## config.mk

```make
export PLATFORM = ihp-sg13g2
export DESIGN_NAME = i2s_tx
export DESIGN_NICKNAME = d
export VERILOG_FILES = /design/src/rtl/audio_pkg.sv /design/src/rtl/i2s_clk_gen.sv /design/src/rtl/i2s_tx.sv
export SDC_FILE = /design/constraint.sdc
export NUM_CORES = 1
export LEC_CHECK = 0
export BUFFER_PORTS_ARGS = -buffer_cell sg13g2_buf_2
export CORE_ASPECT_RATIO = 0.6
export CORE_MARGIN = 22
export CORE_UTILIZATION = 50
export CTS_BUF_LIST = sg13g2_buf_2 sg13g2_buf_4 sg13g2_buf_8
export CTS_CLUSTER_SIZE = 7
export DETAILED_ROUTE_END_ITERATION = 8
export PLACE_DENSITY = 0.71
export SLEW_MARGIN = 30
export SYNTH_ARGS = -nofsm -noshare
export SYNTH_HDL_FRONTEND = slang
export SYNTH_SLANG_ARGS = --single-unit
```

## constraint.sdc

```tcl
create_clock -name clk -period 2.85 [get_ports clk]
set_clock_uncertainty 0.05 [all_clocks]
set_input_delay 0.4275 -clock clk [delete_from_list [all_inputs] [get_ports clk]]
set_output_delay 0.4275 -clock clk [all_outputs]
set_load 0.02 [all_outputs]
```

## src/rtl/audio_pkg.sv

```systemverilog
// Shared audio-chain types and constants.
// Used by the delay effect and the I2S transmitter.
package audio_pkg;
    localparam int AUDIO_DATA_WIDTH = 16;
    typedef logic signed [AUDIO_DATA_WIDTH-1:0] sample_t;

    localparam int I2S_SLOT_WIDTH = 32;
    localparam int I2S_BCLK_HALF  = 16;

    typedef enum logic {
        TX_IDLE,
        TX_RUN
    } tx_state_t;
endpackage

```

## src/rtl/i2s_clk_gen.sv

```systemverilog
// BCLK divider for the I2S transmitter.
// Produces bclk and a strobe marking the cycle of its 1->0 toggle.
module i2s_clk_gen #(
    parameter int BCLK_HALF = 16
) (
    input  logic clk,
    input  logic reset,
    input  logic enable,
    output logic bclk,
    output logic fall
);
    localparam int DIVW = $clog2(BCLK_HALF);

    logic [DIVW-1:0] div_cnt;
    logic            wrap;

    assign wrap = enable && (div_cnt == DIVW'(BCLK_HALF - 1));
    assign fall = wrap && bclk;

    always_ff @(posedge clk or posedge reset) begin
        if (reset) begin
            div_cnt <= '0;
            bclk    <= 1'b0;
        end else if (!enable) begin
            div_cnt <= '0;
            bclk    <= 1'b0;
        end else if (wrap) begin
            div_cnt <= '0;
            bclk    <= ~bclk;
        end else begin
            div_cnt <= div_cnt + 1'b1;
        end
    end
endmodule

```

## src/rtl/i2s_tx.sv

```systemverilog
// Mono-to-stereo Philips I2S transmitter, final stage of the audio chain.
// Emits a per-frame strobe used upstream as the sample tick.
module i2s_tx
    import audio_pkg::*;
#(
    parameter int DATA_WIDTH = AUDIO_DATA_WIDTH,
    parameter int SLOT_WIDTH = I2S_SLOT_WIDTH,
    parameter int BCLK_HALF  = I2S_BCLK_HALF
) (
    input  logic                         clk,
    input  logic                         reset,
    input  logic                         enable,
    input  logic                         sample_valid,
    input  logic signed [DATA_WIDTH-1:0] audio_in,
    output logic                         i2s_bclk,
    output logic                         i2s_lrclk,
    output logic                         i2s_sdata,
    output logic                         frame_start,
    output logic                         underrun,
    output logic                         overrun
);
    localparam int FRAME = 2 * SLOT_WIDTH;
    localparam int BW    = $clog2(FRAME);

    tx_state_t             state;
    logic [BW-1:0]         bit_cnt;
    logic [BW-1:0]         k;
    logic                  right;
    logic [DATA_WIDTH-1:0] hold;
    logic                  full;
    logic [DATA_WIDTH-1:0] frame_s;
    logic [DATA_WIDTH-1:0] shreg;
    logic [DATA_WIDTH-1:0] next_s;
    logic                  run;
    logic                  fall;
    logic                  boundary;
    logic                  start;
    logic                  stop;
    logic                  clear;

    assign run = enable || (state == TX_RUN);

    i2s_clk_gen #(
        .BCLK_HALF(BCLK_HALF)
    ) u_clk_gen (
        .clk   (clk),
        .reset (reset),
        .enable(run),
        .bclk  (i2s_bclk),
        .fall  (fall)
    );

    assign boundary = fall && (state == TX_RUN) && (bit_cnt == '0);
    assign start    = boundary && enable;
    assign stop     = boundary && !enable;
    assign clear    = start && full;

    always_comb begin
        right  = bit_cnt >= BW'(SLOT_WIDTH);
        k      = right ? bit_cnt - BW'(SLOT_WIDTH) : bit_cnt;
        next_s = (bit_cnt == '0 && full) ? hold : frame_s;
    end

    // A new sample landing on the boundary cycle replaces the one consumed.
    always_ff @(posedge clk or posedge reset) begin
        if (reset) begin
            hold    <= '0;
            full    <= 1'b0;
            overrun <= 1'b0;
        end else begin
            overrun <= sample_valid && full && !clear;
            if (sample_valid) begin
                hold <= audio_in;
                full <= 1'b1;
            end else if (clear) begin
                full <= 1'b0;
            end
        end
    end

    always_ff @(posedge clk or posedge reset) begin
        if (reset) begin
            state       <= TX_IDLE;
            bit_cnt     <= '0;
            frame_s     <= '0;
            shreg       <= '0;
            i2s_lrclk   <= 1'b0;
            i2s_sdata   <= 1'b0;
            frame_start <= 1'b0;
            underrun    <= 1'b0;
        end else begin
            frame_start <= 1'b0;
            underrun    <= 1'b0;
            unique case (state)
                TX_IDLE: begin
                    bit_cnt   <= '0;
                    i2s_lrclk <= 1'b0;
                    i2s_sdata <= 1'b0;
                    if (enable) state <= TX_RUN;
                end
                TX_RUN: begin
                    if (stop) begin
                        state     <= TX_IDLE;
                        bit_cnt   <= '0;
                        i2s_lrclk <= 1'b0;
                        i2s_sdata <= 1'b0;
                    end else if (fall) begin
                        bit_cnt   <= (bit_cnt == BW'(FRAME - 1))
                                     ? '0 : bit_cnt + 1'b1;
                        i2s_lrclk <= right;
                        // k=0 is the I2S one-bit delay slot
                        if (k == '0) begin
                            shreg     <= next_s;
                            i2s_sdata <= 1'b0;
                        end else if (k <= BW'(DATA_WIDTH)) begin
                            i2s_sdata <= shreg[DATA_WIDTH-1];
                            shreg     <= shreg << 1;
                        end else begin
                            i2s_sdata <= 1'b0;
                        end
                        if (bit_cnt == '0) begin
                            frame_start <= 1'b1;
                            underrun    <= !full;
                            if (full) frame_s <= hold;
                        end
                    end
                end
                default: state <= TX_IDLE;
            endcase
        end
    end
endmodule
```

After elaboration in Yosys (flattened, before gate mapping)
Index checks and enable logic that the tools add are counted.
{ "totals": {"elab_cells": 78, "output_inout_bits": 6, "regBits": 66, "in_bits": 20} }
{ "classes": {"order_cmp": 2, "n_bitwise": 3, "reduce_logical": 20, "n_addsub": 3, "n_eq_ne": 4, "n_mux": 33} }
{ "op_table": {"columns": ["op", "n"], "rows": [
  ["$mux 16", 3],
  ["$mux 6", 4],
  ["$mux 1", 20],
  ["$logic_not 6->1", 2],
  ["$pmux 6 s2", 1],
  ["$logic_and 1x1->1", 10],
  ["$mux 4", 2],
  ["$add 6x1->6 const B", 1],
  ["$eq 6x6->1 const B", 1],
  ["$ge 6x6->1 const B", 1],
  ["$le 6x5->1 const B", 1],
  ["$pmux 1 s2", 3],
  ["$sub 6x6->6 const B", 1],
  ["$reduce_and 5->1", 1],
  ["$add 4x1->4 const B", 1],
  ["$eq 4x4->1 const B", 1],
  ["$reduce_and 4->1", 1],
  ["$reduce_bool 2->1", 2],
  ["$logic_not 1->1", 3],
  ["$ne 3x1->1 const B", 1],
  ["$not 1->1", 3],
  ["$ne 2x2->1 const B", 1],
  ["$logic_or 1x1->1", 1]
]} }

Logic depth before layout (Yosys ltp)
Gate-level depths: netlist (run 1).
{ "logic_depth": {"depth_word": 9, "mapped_depth": 7, "ltp_nobuf": 4} }

Modules after synthesis
From an unflattened synthesis (run 1), not the netlist that was laid out.
{ "hier_totals": {"cells_unflattened": 216, "area_unflattened_um2": 5419.6} }
{ "by_module_without_submodules": {"columns": ["module", "instances", "area_per_inst_um2", "cells_per_inst"], "rows": [
  ["i2s_tx", 1, 5022.3, 196],
  ["i2s_clk_gen", 1, 397.4, 20]
]} }

Least setup slack after synthesis (run 1)
No wires, ideal clock.
{ "synth_timing": {"path_kind": "register to register", "startpoint": "reg bit_cnt[0]", "endpoint": "reg frame_s[0]", "arrival_time_ns": 1.263, "path_buffers": 1, "path_stages_with_launch": 6, "setup_slack_ns": 1.415, "setup_ns": 0.122, "synth_period_minus_slack_ns": 1.435, "required_ns": 2.678, "path_cell_list": "dfrbpq_1 or4_1 or2_2 nor4_2 buf_8 mux2_1"} }
{ "synth_between": {"elab_chain_len": 5} }
{ "synth_lines": {"columns": ["element", "line_no", "source"], "rows": [
  ["start: declaration", "i2s_tx.sv:26", "logic [BW-1:0] bit_cnt;"],
  ["start signal: assignment", "i2s_tx.sv:108", "bit_cnt <= (bit_cnt == BW'(FRAME - 1))"],
  ["$logic_not 6->1 *", "i2s_tx.sv:53, i2s_tx.sv:121", null],
  ["$logic_and 1x1->1", "i2s_tx.sv:53", "assign boundary = fall && (state == TX_RUN) && (bit_cnt == '0);"],
  ["$logic_and 1x1->1", "i2s_tx.sv:55", "assign stop = boundary && !enable;"],
  ["$not 1->1 (no line)", null, null],
  ["$reduce_and 5->1 (no line) *", null, null],
  ["end signal: assignment", "i2s_tx.sv:124", "if (full) frame_s <= hold;"],
  ["end: declaration", "i2s_tx.sv:31", "logic [DATA_WIDTH-1:0] frame_s;"]
]} }
Mark *: on every way between the ends. The rest lies on a longest branch, timed or not.
A chain may end at the register's enable or synchronous reset.

Worst setup path in the final report (run 1)
{ "layout_timing": {"startpoint": "reg bit_cnt[0]", "endpoint": "reg frame_s[11]"} }
The elaborated chain is that of the path after synthesis.

==> flow_metrics.tcl, run 1 <==
set metrics [dict create \
    outcome "finished with violations" \
    violations "max-fanout violations" \
    leakage_nw 320 \
    p_sw_w 0.000532 \
    finalWorstSetupSlack_ns 1.27 \
    vias 1772 \
    setup_tns_ns 0 \
    worstPathArrival_ns 1.74 \
    ys_types 30 \
    slew_viol_final 0 \
    wl_mm 7.80 \
    routedWlPerCell_um 27.2 \
    finalCritPeriodShare 0.554 \
    crit_buf_inv 1 \
    cts-root-buf "buf_4" \
    slew-limit-headroom 0.898 \
    clkSinkCount 66 \
    crit_slowest_cell "or4_1" \
    hpwl_mm 5.73 \
    drc 0 \
    grt-ovfl-total 0 \
    coreArea_um2 10600 \
    p_clk_frac 0.250 \
    nNetsFinal 295 \
    synthCells 217 \
    cts_max_level 4 \
    first_global_vias 2034 \
    cts_tree "done" \
    clk_latency_ns 0.33 \
    cts_setup_buffers 0 \
    syn_avg_cell_area_um2 24.8 \
    grt_max_degree 17 \
    dieWidth_um 178 \
    crit_type "reg -> reg" \
    cts_hold_buf 0 \
    worstPathRequired_ns 3.01 \
    worst_pin_slew_ns 0.256 \
    setup_viol 0 \
    initial_core_util 0.507 \
    port_buffers 25 \
    cts.repair.resized 0 \
    syn_to_final_growth_pct 14.5 \
    grt_use_total 0.0516 \
    gp_congestion 0.490 \
    grt_pass1_wl_mm 12.7 \
    rows 21 \
    power_density_nw_per_um2 455 \
    max_cap_violations 0 \
    drtIter0Drc 47 \
    fin_cells 287 \
    path_cells "or4_1, or2_2, nor4_2, buf_1, mux2_2" \
    seqPwrFrac 0.589 \
    slowest_delay_ns 0.28 \
    p_int_w 0.00228 \
    yosys_warnings 1 \
    cts.path.max_buffers 2 \
    firstDrtPassIters 4 \
    placed_cells 256 \
    path_clk_slew_ns 0.03 \
    ioPinCount 26 \
    ys.flop_type "dfrbpq_1" \
    rsz0062_at_grt "false" \
    swShare 0.189 \
    diodes 0 \
    fin_crit_ns 1.58 \
    antenna_found_initial 0 \
    crit_family "simple AND/OR/NAND/NOR gates" \
    die_h_um 124 \
    critPathCaptureType "flop" \
    syn_nets 237 \
    viasPerCell 6.17 \
    clock.fmax_mhz 634 \
    hold_class "in -> reg" \
    start_kind "flop" \
    tapCellCount 0 \
    power_frac_comb 0.161 \
    ant_nets 0 \
    drv_fanout 1 \
    drive_above_1_share 0.192 \
    finalPower_w 0.00281 \
    ys_seq_area_frac 0.600 \
    holdWs_ns 0.233 \
    cp_max_fo 8 \
    ys_seq_elements 66 \
    peakVddDrop_v 0.00326 \
    syn-cell-area_um2 5390 \
    cts_buffers 17 \
    hold_viol 0 \
    fp.dieArea_um2 22200 \
    place_ws_ns 1.28 \
]
layout by cell type, fill, tap and decap left out, drive strengths merged, types with 2 or more instances in the layout:
cell type and instances:
mux2 79, dfrbpq 66, buf 65, inv 18, nor2 11, nand2 9, a21oi 5, xor2 5
nand3 4, nand4 4, and2 3, o21ai 3, or3 3, xnor2 2, or4 2
synthesized netlist by cell type, drive strengths merged (3+ instances only):
library cell,n,area [µm²]
mux2,79,1440
dfrbpq,66,3230
nor2,11,83.5
buf,9,83.5
nand2,9,68.9
a21oi,5,45.4
xor2,5,72.6
inv,4,21.8
nand3,4,36.3
nand4,4,43.5
and2,3,27.2
o21ai,3,27.2
or3,3,39.9
power by group through the flow:
stage / sequential, W / clock [W] / combinational [W]
finish: 0.00165 / 0.000703 / 0.000451
CTS: 0.00166 / 0.000713 / 0.000456
floorplan: 0.00164 / 0 / 0.000372
global placement: 0.00166 / 0 / 0.000446
global route: 0.00167 / 0.000747 / 0.000492
detailed placement: 0.00166 / 0 / 0.000455
layer usage:
| layer | routed length, µm | track usage | vias to the layer above |
|---|---|---|---|
| Metal4 | 26 | 0 | 2 |
| Metal1 | - | - | 955 |
| Metal2 | 3800 | 0.114 | 798 |
| Metal3 | 3960 | 0.0942 | 17 |
| Metal5 | 10 | 0 | - |
cell families after synthesis:
logic type      share of synthesized area
mux                                 0.268
xor+xnor                           0.0188
compound gates                     0.0158
simple gates                       0.0781
flops                               0.600
buf+inv                            0.0195
flip-flops by register name (all words and copies together), names as in the netlist:
register           cells
overrun                1
full                   1
frame_start            1
state                  1
u_clk_gen.bclk         1
i2s_sdata              1
u_clk_gen.div_cnt      4
shreg                 16
frame_s               16
underrun               1
i2s_lrclk              1
hold                  16
bit_cnt                6
final cells by class:
class | instances | area (µm²)
Clock buffer | 17 | 392
Clock inverter | 14 | 76.2
Fill cell | 536 | 4460
Inverter | 4 | 21.8
Multi-Input combinational cell | 138 | 2050
Sequential cell | 66 | 3230
Timing Repair Buffer | 48 | 396
worst paths after layout:
check / startpoint / endpoint / slack (ns) / cells after the start
worst max register to register: bit_cnt[0] / frame_s[11] / 1.27 / 5
worst max-delay path: bit_cnt[0] / frame_s[11] / 1.27 / 5
min in group asynchronous: reset / frame_start / 0.34 / 2
worst min register to register: i2s_sdata / i2s_sdata / 0.24 / 2
max in group asynchronous: reset / hold[6] / 1.73 / 5
worst min-delay path: audio_in[11] / hold[11] / 0.23 / 2
through the flow:
stage / cell area, µm² / util
finish: 6170 / 0.580
floorplan: 5390 / -
global placement: 5700 / 0.536
detailed placement: 5700 / 0.536
global route: 6170 / 0.580
CTS: 6170 / 0.580
(Power assumes the default switching activity.)
==> run 2: changes to the inputs <==
- clock period: 2.85 -> 1.6 ns (I/O delays scaled with it)
==> flow_metrics.tcl, run 2 (synthesis results as in run 1) <==
set metrics [dict create \
    crit_type "reg -> reg" \
    worstPathArrival_ns 1.62 \
    grt_use_total 0.0515 \
    crit_family "simple AND/OR/NAND/NOR gates" \
    nNetsFinal 298 \
    cts_max_level 4 \
    violations "max-fanout violations" \
    rows 21 \
    peakVddDrop_v 0.00660 \
    cts.repair.resized 0 \
    slowest_delay_ns 0.26 \
    fin_crit_ns 1.45 \
    r2r_slack_ns 0.15 \
    regArea_um2 3230 \
    initial_core_util 0.507 \
    drc 0 \
    grt_pass1_wl_mm 12.6 \
    worstPathRequired_ns 1.77 \
    final_cell_mix "mux2_1, dfrbpq_1, buf_2, buf_1, buf_8" \
    route.metal4.wl_um 127 \
    firstDrtPassIters 4 \
    clk_latency_ns 0.33 \
    multi_input_area_um2 2050 \
    r2r_cells 6 \
    antenna_found_initial 0 \
    dieWidth_um 178 \
    placed_cells 259 \
    syn_to_final_growth_pct 15.8 \
    grt_max_degree 17 \
    slew-limit-headroom 0.906 \
    coreArea_um2 10600 \
    rsz0062_at_grt "false" \
    cts-root-buf "buf_4" \
    cts.path.max_buffers 2 \
    cts_setup_buffers 0 \
    wl_mm 7.61 \
    crit_slowest_cell "or4_1" \
    drtIter0Drc 49 \
    first_global_vias 2087 \
    max_cap_violations 0 \
    cts_hold_buf 0 \
    wl_metal2_mm 3.42 \
    reg2reg_from "bit_cnt[0]" \
    path_cells "or4_1, or2_2, nor4_2, buf_8, buf_4, mux2_1" \
    outcome "finished with violations" \
    fp.dieArea_um2 22200 \
    tapCellCount 0 \
    power_density_nw_per_um2 803 \
    reg2reg_to "frame_s[4]" \
    drv_fanout 1 \
    hold_class "in -> reg" \
    leakage_nw 318 \
    worst_pin_slew_ns 0.237 \
    vias 1755 \
    timing.critical_path.from "bit_cnt[0]" \
    ioPinCount 26 \
    min_delay_path_depth 2 \
    cp-endpoint "frame_s[4]" \
    cts_tree "done" \
    clock.fmax_mhz 689 \
    fin_cells 290 \
    final_common_cell "mux2_1" \
    port_buffers 25 \
    fillers 527 \
    route.metal3.wl_mm 4.06 \
    path_clk_slew_ns 0.03 \
    crit_cells 6 \
    cp_max_fo 8 \
    critPathCaptureType "flop" \
    gp_congestion 0.487 \
    start_kind "flop" \
    setup_tns_ns 0 \
    clkSinkCount 66 \
    hpwl_mm 5.57 \
    ant_nets 0 \
    slew_viol_final 0 \
    die_h_um 124 \
    crit_buf_inv 2 \
    drive_above_1_share 0.207 \
    reg_top3 "frame_s: 16 flops, hold: 16 flops, shreg: 16 flops" \
    finalCritPeriodShare 0.907 \
    routedWlPerCell_um 26.2 \
    hold_viol 0 \
    setup_viol 0 \
    viasPerCell 6.05 \
    cts_buffers 17 \
    diodes 0 \
    grt-ovfl-total 0 \
]
==> run 2: how the worst min path moves through the flow <==
stage                      to          from
global placement    i2s_sdata     i2s_sdata
floorplan            underrun          full
CTS                  hold[13]  audio_in[13]
detailed placement  i2s_sdata     i2s_sdata
global route          hold[1]   audio_in[1]
finish                hold[1]   audio_in[1]
==> run 2: per-layer routing <==
| layer | part of all wire | vias to the layer above | GRT usage |
|---|---|---|---|
| Metal5 | 0 | - | 0 |
| Metal4 | 0.017 | 0 | 0 |
| Metal3 | 0.53 | 11 | 0.101 |
| Metal2 | 0.45 | 789 | 0.105 |
| Metal1 | - | 955 | - |
==> run 2: area by class of cell <==
cell class / instances / area share
Sequential cell: 66 / 0.518
Multi-Input combinational cell: 138 / 0.329
Timing Repair Buffer: 51 / 0.0744
Clock buffer: 17 / 0.0628
Clock inverter: 14 / 0.0122
Inverter: 4 / 0.00378
==> run 2: worst register-to-register path: cells and delay by family (launching register included) <==
| kind | cells | stage delay (ns) |
|---|---|---|
| buf+inv | 2 | 0.27 |
| mux | 1 | 0.17 |
| flops | 1 | 0.22 |
| simple gates | 3 | 0.63 |
==> run 2: metrics by stage <==
stage                util  hold WS [ns]  setup WS (ns)  power, W  area, µm²
finish              0.587        0.0434          0.149   0.00501       6240
global route        0.587      0.000486         0.0508   0.00522       6240
CTS                 0.587        0.0290          0.135   0.00505       6240
detailed placement  0.543         0.240          0.176   0.00379       5770
global placement    0.543         0.233          0.182   0.00377       5770
floorplan               -         0.204          0.165   0.00358       5390
==> run 2: power by group <==
part / switching (W) / internal [W] / total [W]
clock: 0.000474 / 0.000779 / 0.00125
sequential: 0.000173 / 0.00277 / 0.00294
combinational: 0.000300 / 0.000516 / 0.000817
==> run 3: changes to the inputs <==
- clock period: 1.6 -> 1.4 ns (I/O delays scaled with it)
==> flow_metrics.tcl, run 3 (synthesis results as in run 1) <==
set metrics [dict create \
    outcome "finished with violations" \
    violations "max-fanout violations" \
    hpwl_mm 5.96 \
    antenna_found_initial 0 \
    routedWlPerCell_um 26.3 \
    clkSinkCount 66 \
    r2r_cells 7 \
    p_sw_w 0.00112 \
    seqPwrFrac 0.577 \
    dieWidth_um 178 \
    hold_end "hold[12]" \
    hold_viol 0 \
    crit_type "reg -> reg" \
    grt_pass1_wl_mm 13.0 \
    ioPinCount 26 \
    max_cap_violations 0 \
    metal2_usage 0.120 \
    p_int_w 0.00470 \
    worst_pin_slew_ns 0.243 \
    swShare 0.193 \
    die_h_um 124 \
    cts_buffers 17 \
    drtIter0Drc 52 \
    setup_viol 0 \
    grt_use_total 0.0535 \
    initial_core_util 0.507 \
    cts_max_level 4 \
    power_density_nw_per_um2 892 \
    reg2reg_from "bit_cnt[0]" \
    drv_fanout 1 \
    finalInstanceArea_um2 6520 \
    p_clk_frac 0.248 \
    rows 21 \
    first_global_vias 2039 \
    worstPathRequired_ns 1.57 \
    clk_latency_ns 0.33 \
    slew_viol_final 0 \
    critPathCaptureType "flop" \
    reg2reg_to "shreg[7]" \
    finalPower_w 0.00582 \
    coreArea_um2 10600 \
    fp.dieArea_um2 22200 \
    tapCellCount 0 \
    grtUsagemetal4 0 \
    top_usage_layer "Metal2" \
    final_cell_mix "mux2_1, dfrbpq_1, buf_2, buf_1, buf_8" \
    min_delay_path_depth 2 \
    holdWs_ns 0.0190 \
    grt_max_degree 17 \
    min_from "audio_in[12]" \
    path_clk_slew_ns 0.04 \
    leakage_nw 303 \
    r2r_slack_ns 0.03 \
    wl_mm 8.28 \
    cts_tree "done" \
    drive_above_1_share 0.222 \
    fin_crit_ns 1.37 \
    grt-ovfl-total 0 \
    gr-usage-metal3 0.0959 \
    port_buffers 25 \
    gp_congestion 0.482 \
    worstPathArrival_ns 1.54 \
    viasPerCell 6.00 \
    reg_top3 "frame_s: 16 flops, hold: 16 flops, shreg: 16 flops" \
    final_common_cell "mux2_1" \
    slew-limit-headroom 0.903 \
    ant_nets 0 \
    nNetsFinal 323 \
    hold_class "in -> reg" \
    cp_max_fo 8 \
    final_core_util 0.614 \
    diodes 0 \
    peakVddDrop_v 0.00486 \
    cts.path.max_buffers 2 \
    firstDrtPassIters 3 \
    vias 1890 \
    start_kind "flop" \
    syn_to_final_growth_pct 21.0 \
    finalCritPeriodShare 0.979 \
    clock.fmax_mhz 730 \
    power_frac_comb 0.176 \
    cts-root-buf "buf_4" \
    drc 0 \
    placed_area_um2 5880 \
]
==> run 3: cell types whose count changed in the layout (fill, tap and decap cells not counted) <==
cell           change
dfrbpq_2           +1
buf_2              +9
dlygate4sd3_1      +9
buf_1              +7
dfrbpq_1           -1
==> run 3: how the worst max path moves through the flow <==
stage          startpoint  slack [ns]          to  depth (start not counted)
3_5_place_dp   bit_cnt[0]       -0.05  frame_s[3]                          5
2_1_floorplan  bit_cnt[0]       -0.01  frame_s[0]                          5
5_1_grt        bit_cnt[0]       -0.02    shreg[7]                          7
3_3_place_gp   bit_cnt[0]        0.02  frame_s[1]                          5
4_1_cts        bit_cnt[0]        0.01    shreg[7]                          7
6_report       bit_cnt[0]        0.03    shreg[7]                          7
==> run 3: final cells by class <==
cell class              count  area [µm²]
multi-input cells         138        2050
repair buffers             76         744
clock buffers              17         392
inverters                   4        23.6
fillers                   515        4110
clock inverters            14        76.2
flip-flops and latches     66        3240
==> run 3: power by group through the flow <==
stage | combinational (W) | clock (W) | sequential (W)
after detailed placement | 0.000995 | 0 | 0.00337
final | 0.00102 | 0.00144 | 0.00336
after global placement | 0.000977 | 0 | 0.00337
after global routing | 0.00111 | 0.00154 | 0.00339
after CTS | 0.00100 | 0.00146 | 0.00336
after floorplan | 0.000757 | 0 | 0.00334
==> run 3: layer usage <==
layer | part of all wire | vias to the layer above | wire length [µm]
Metal1 | - | 1008 | -
Metal2 | 0.50 | 865 | 4170
Metal3 | 0.49 | 17 | 4050
Metal4 | 0.0072 | 0 | 60
Metal5 | 0 | - | 0
==> run 3: repair_timing <==
action,CTS,global route
gates resized for setup,0,2
setup endpoints to repair,14,4
pin swaps,1,0
cloned,0,0
setup buffers,3,0
hold buffers,0,9
endpoints found under the hold margin,0,9
==> run 3: critical path, stage by stage (launching register included) <==
cell,delay (ns)
dfrbpq_2,0.20
or4_1,0.25
buf_2,0.11
or4_2,0.21
nand4_1,0.08
buf_8,0.10
buf_2,0.09
mux2_1,0.16
==> run 3: through the flow <==
stage	setup TNS, ns	instances	setup WS (ns)
CTS	0	306	0.0112
global route	-0.0927	315	-0.0192
global placement	0	272	0.0250
floorplan	-0.146	217	-0.0146
detailed placement	-0.448	272	-0.0457
finish	0	315	0.0294
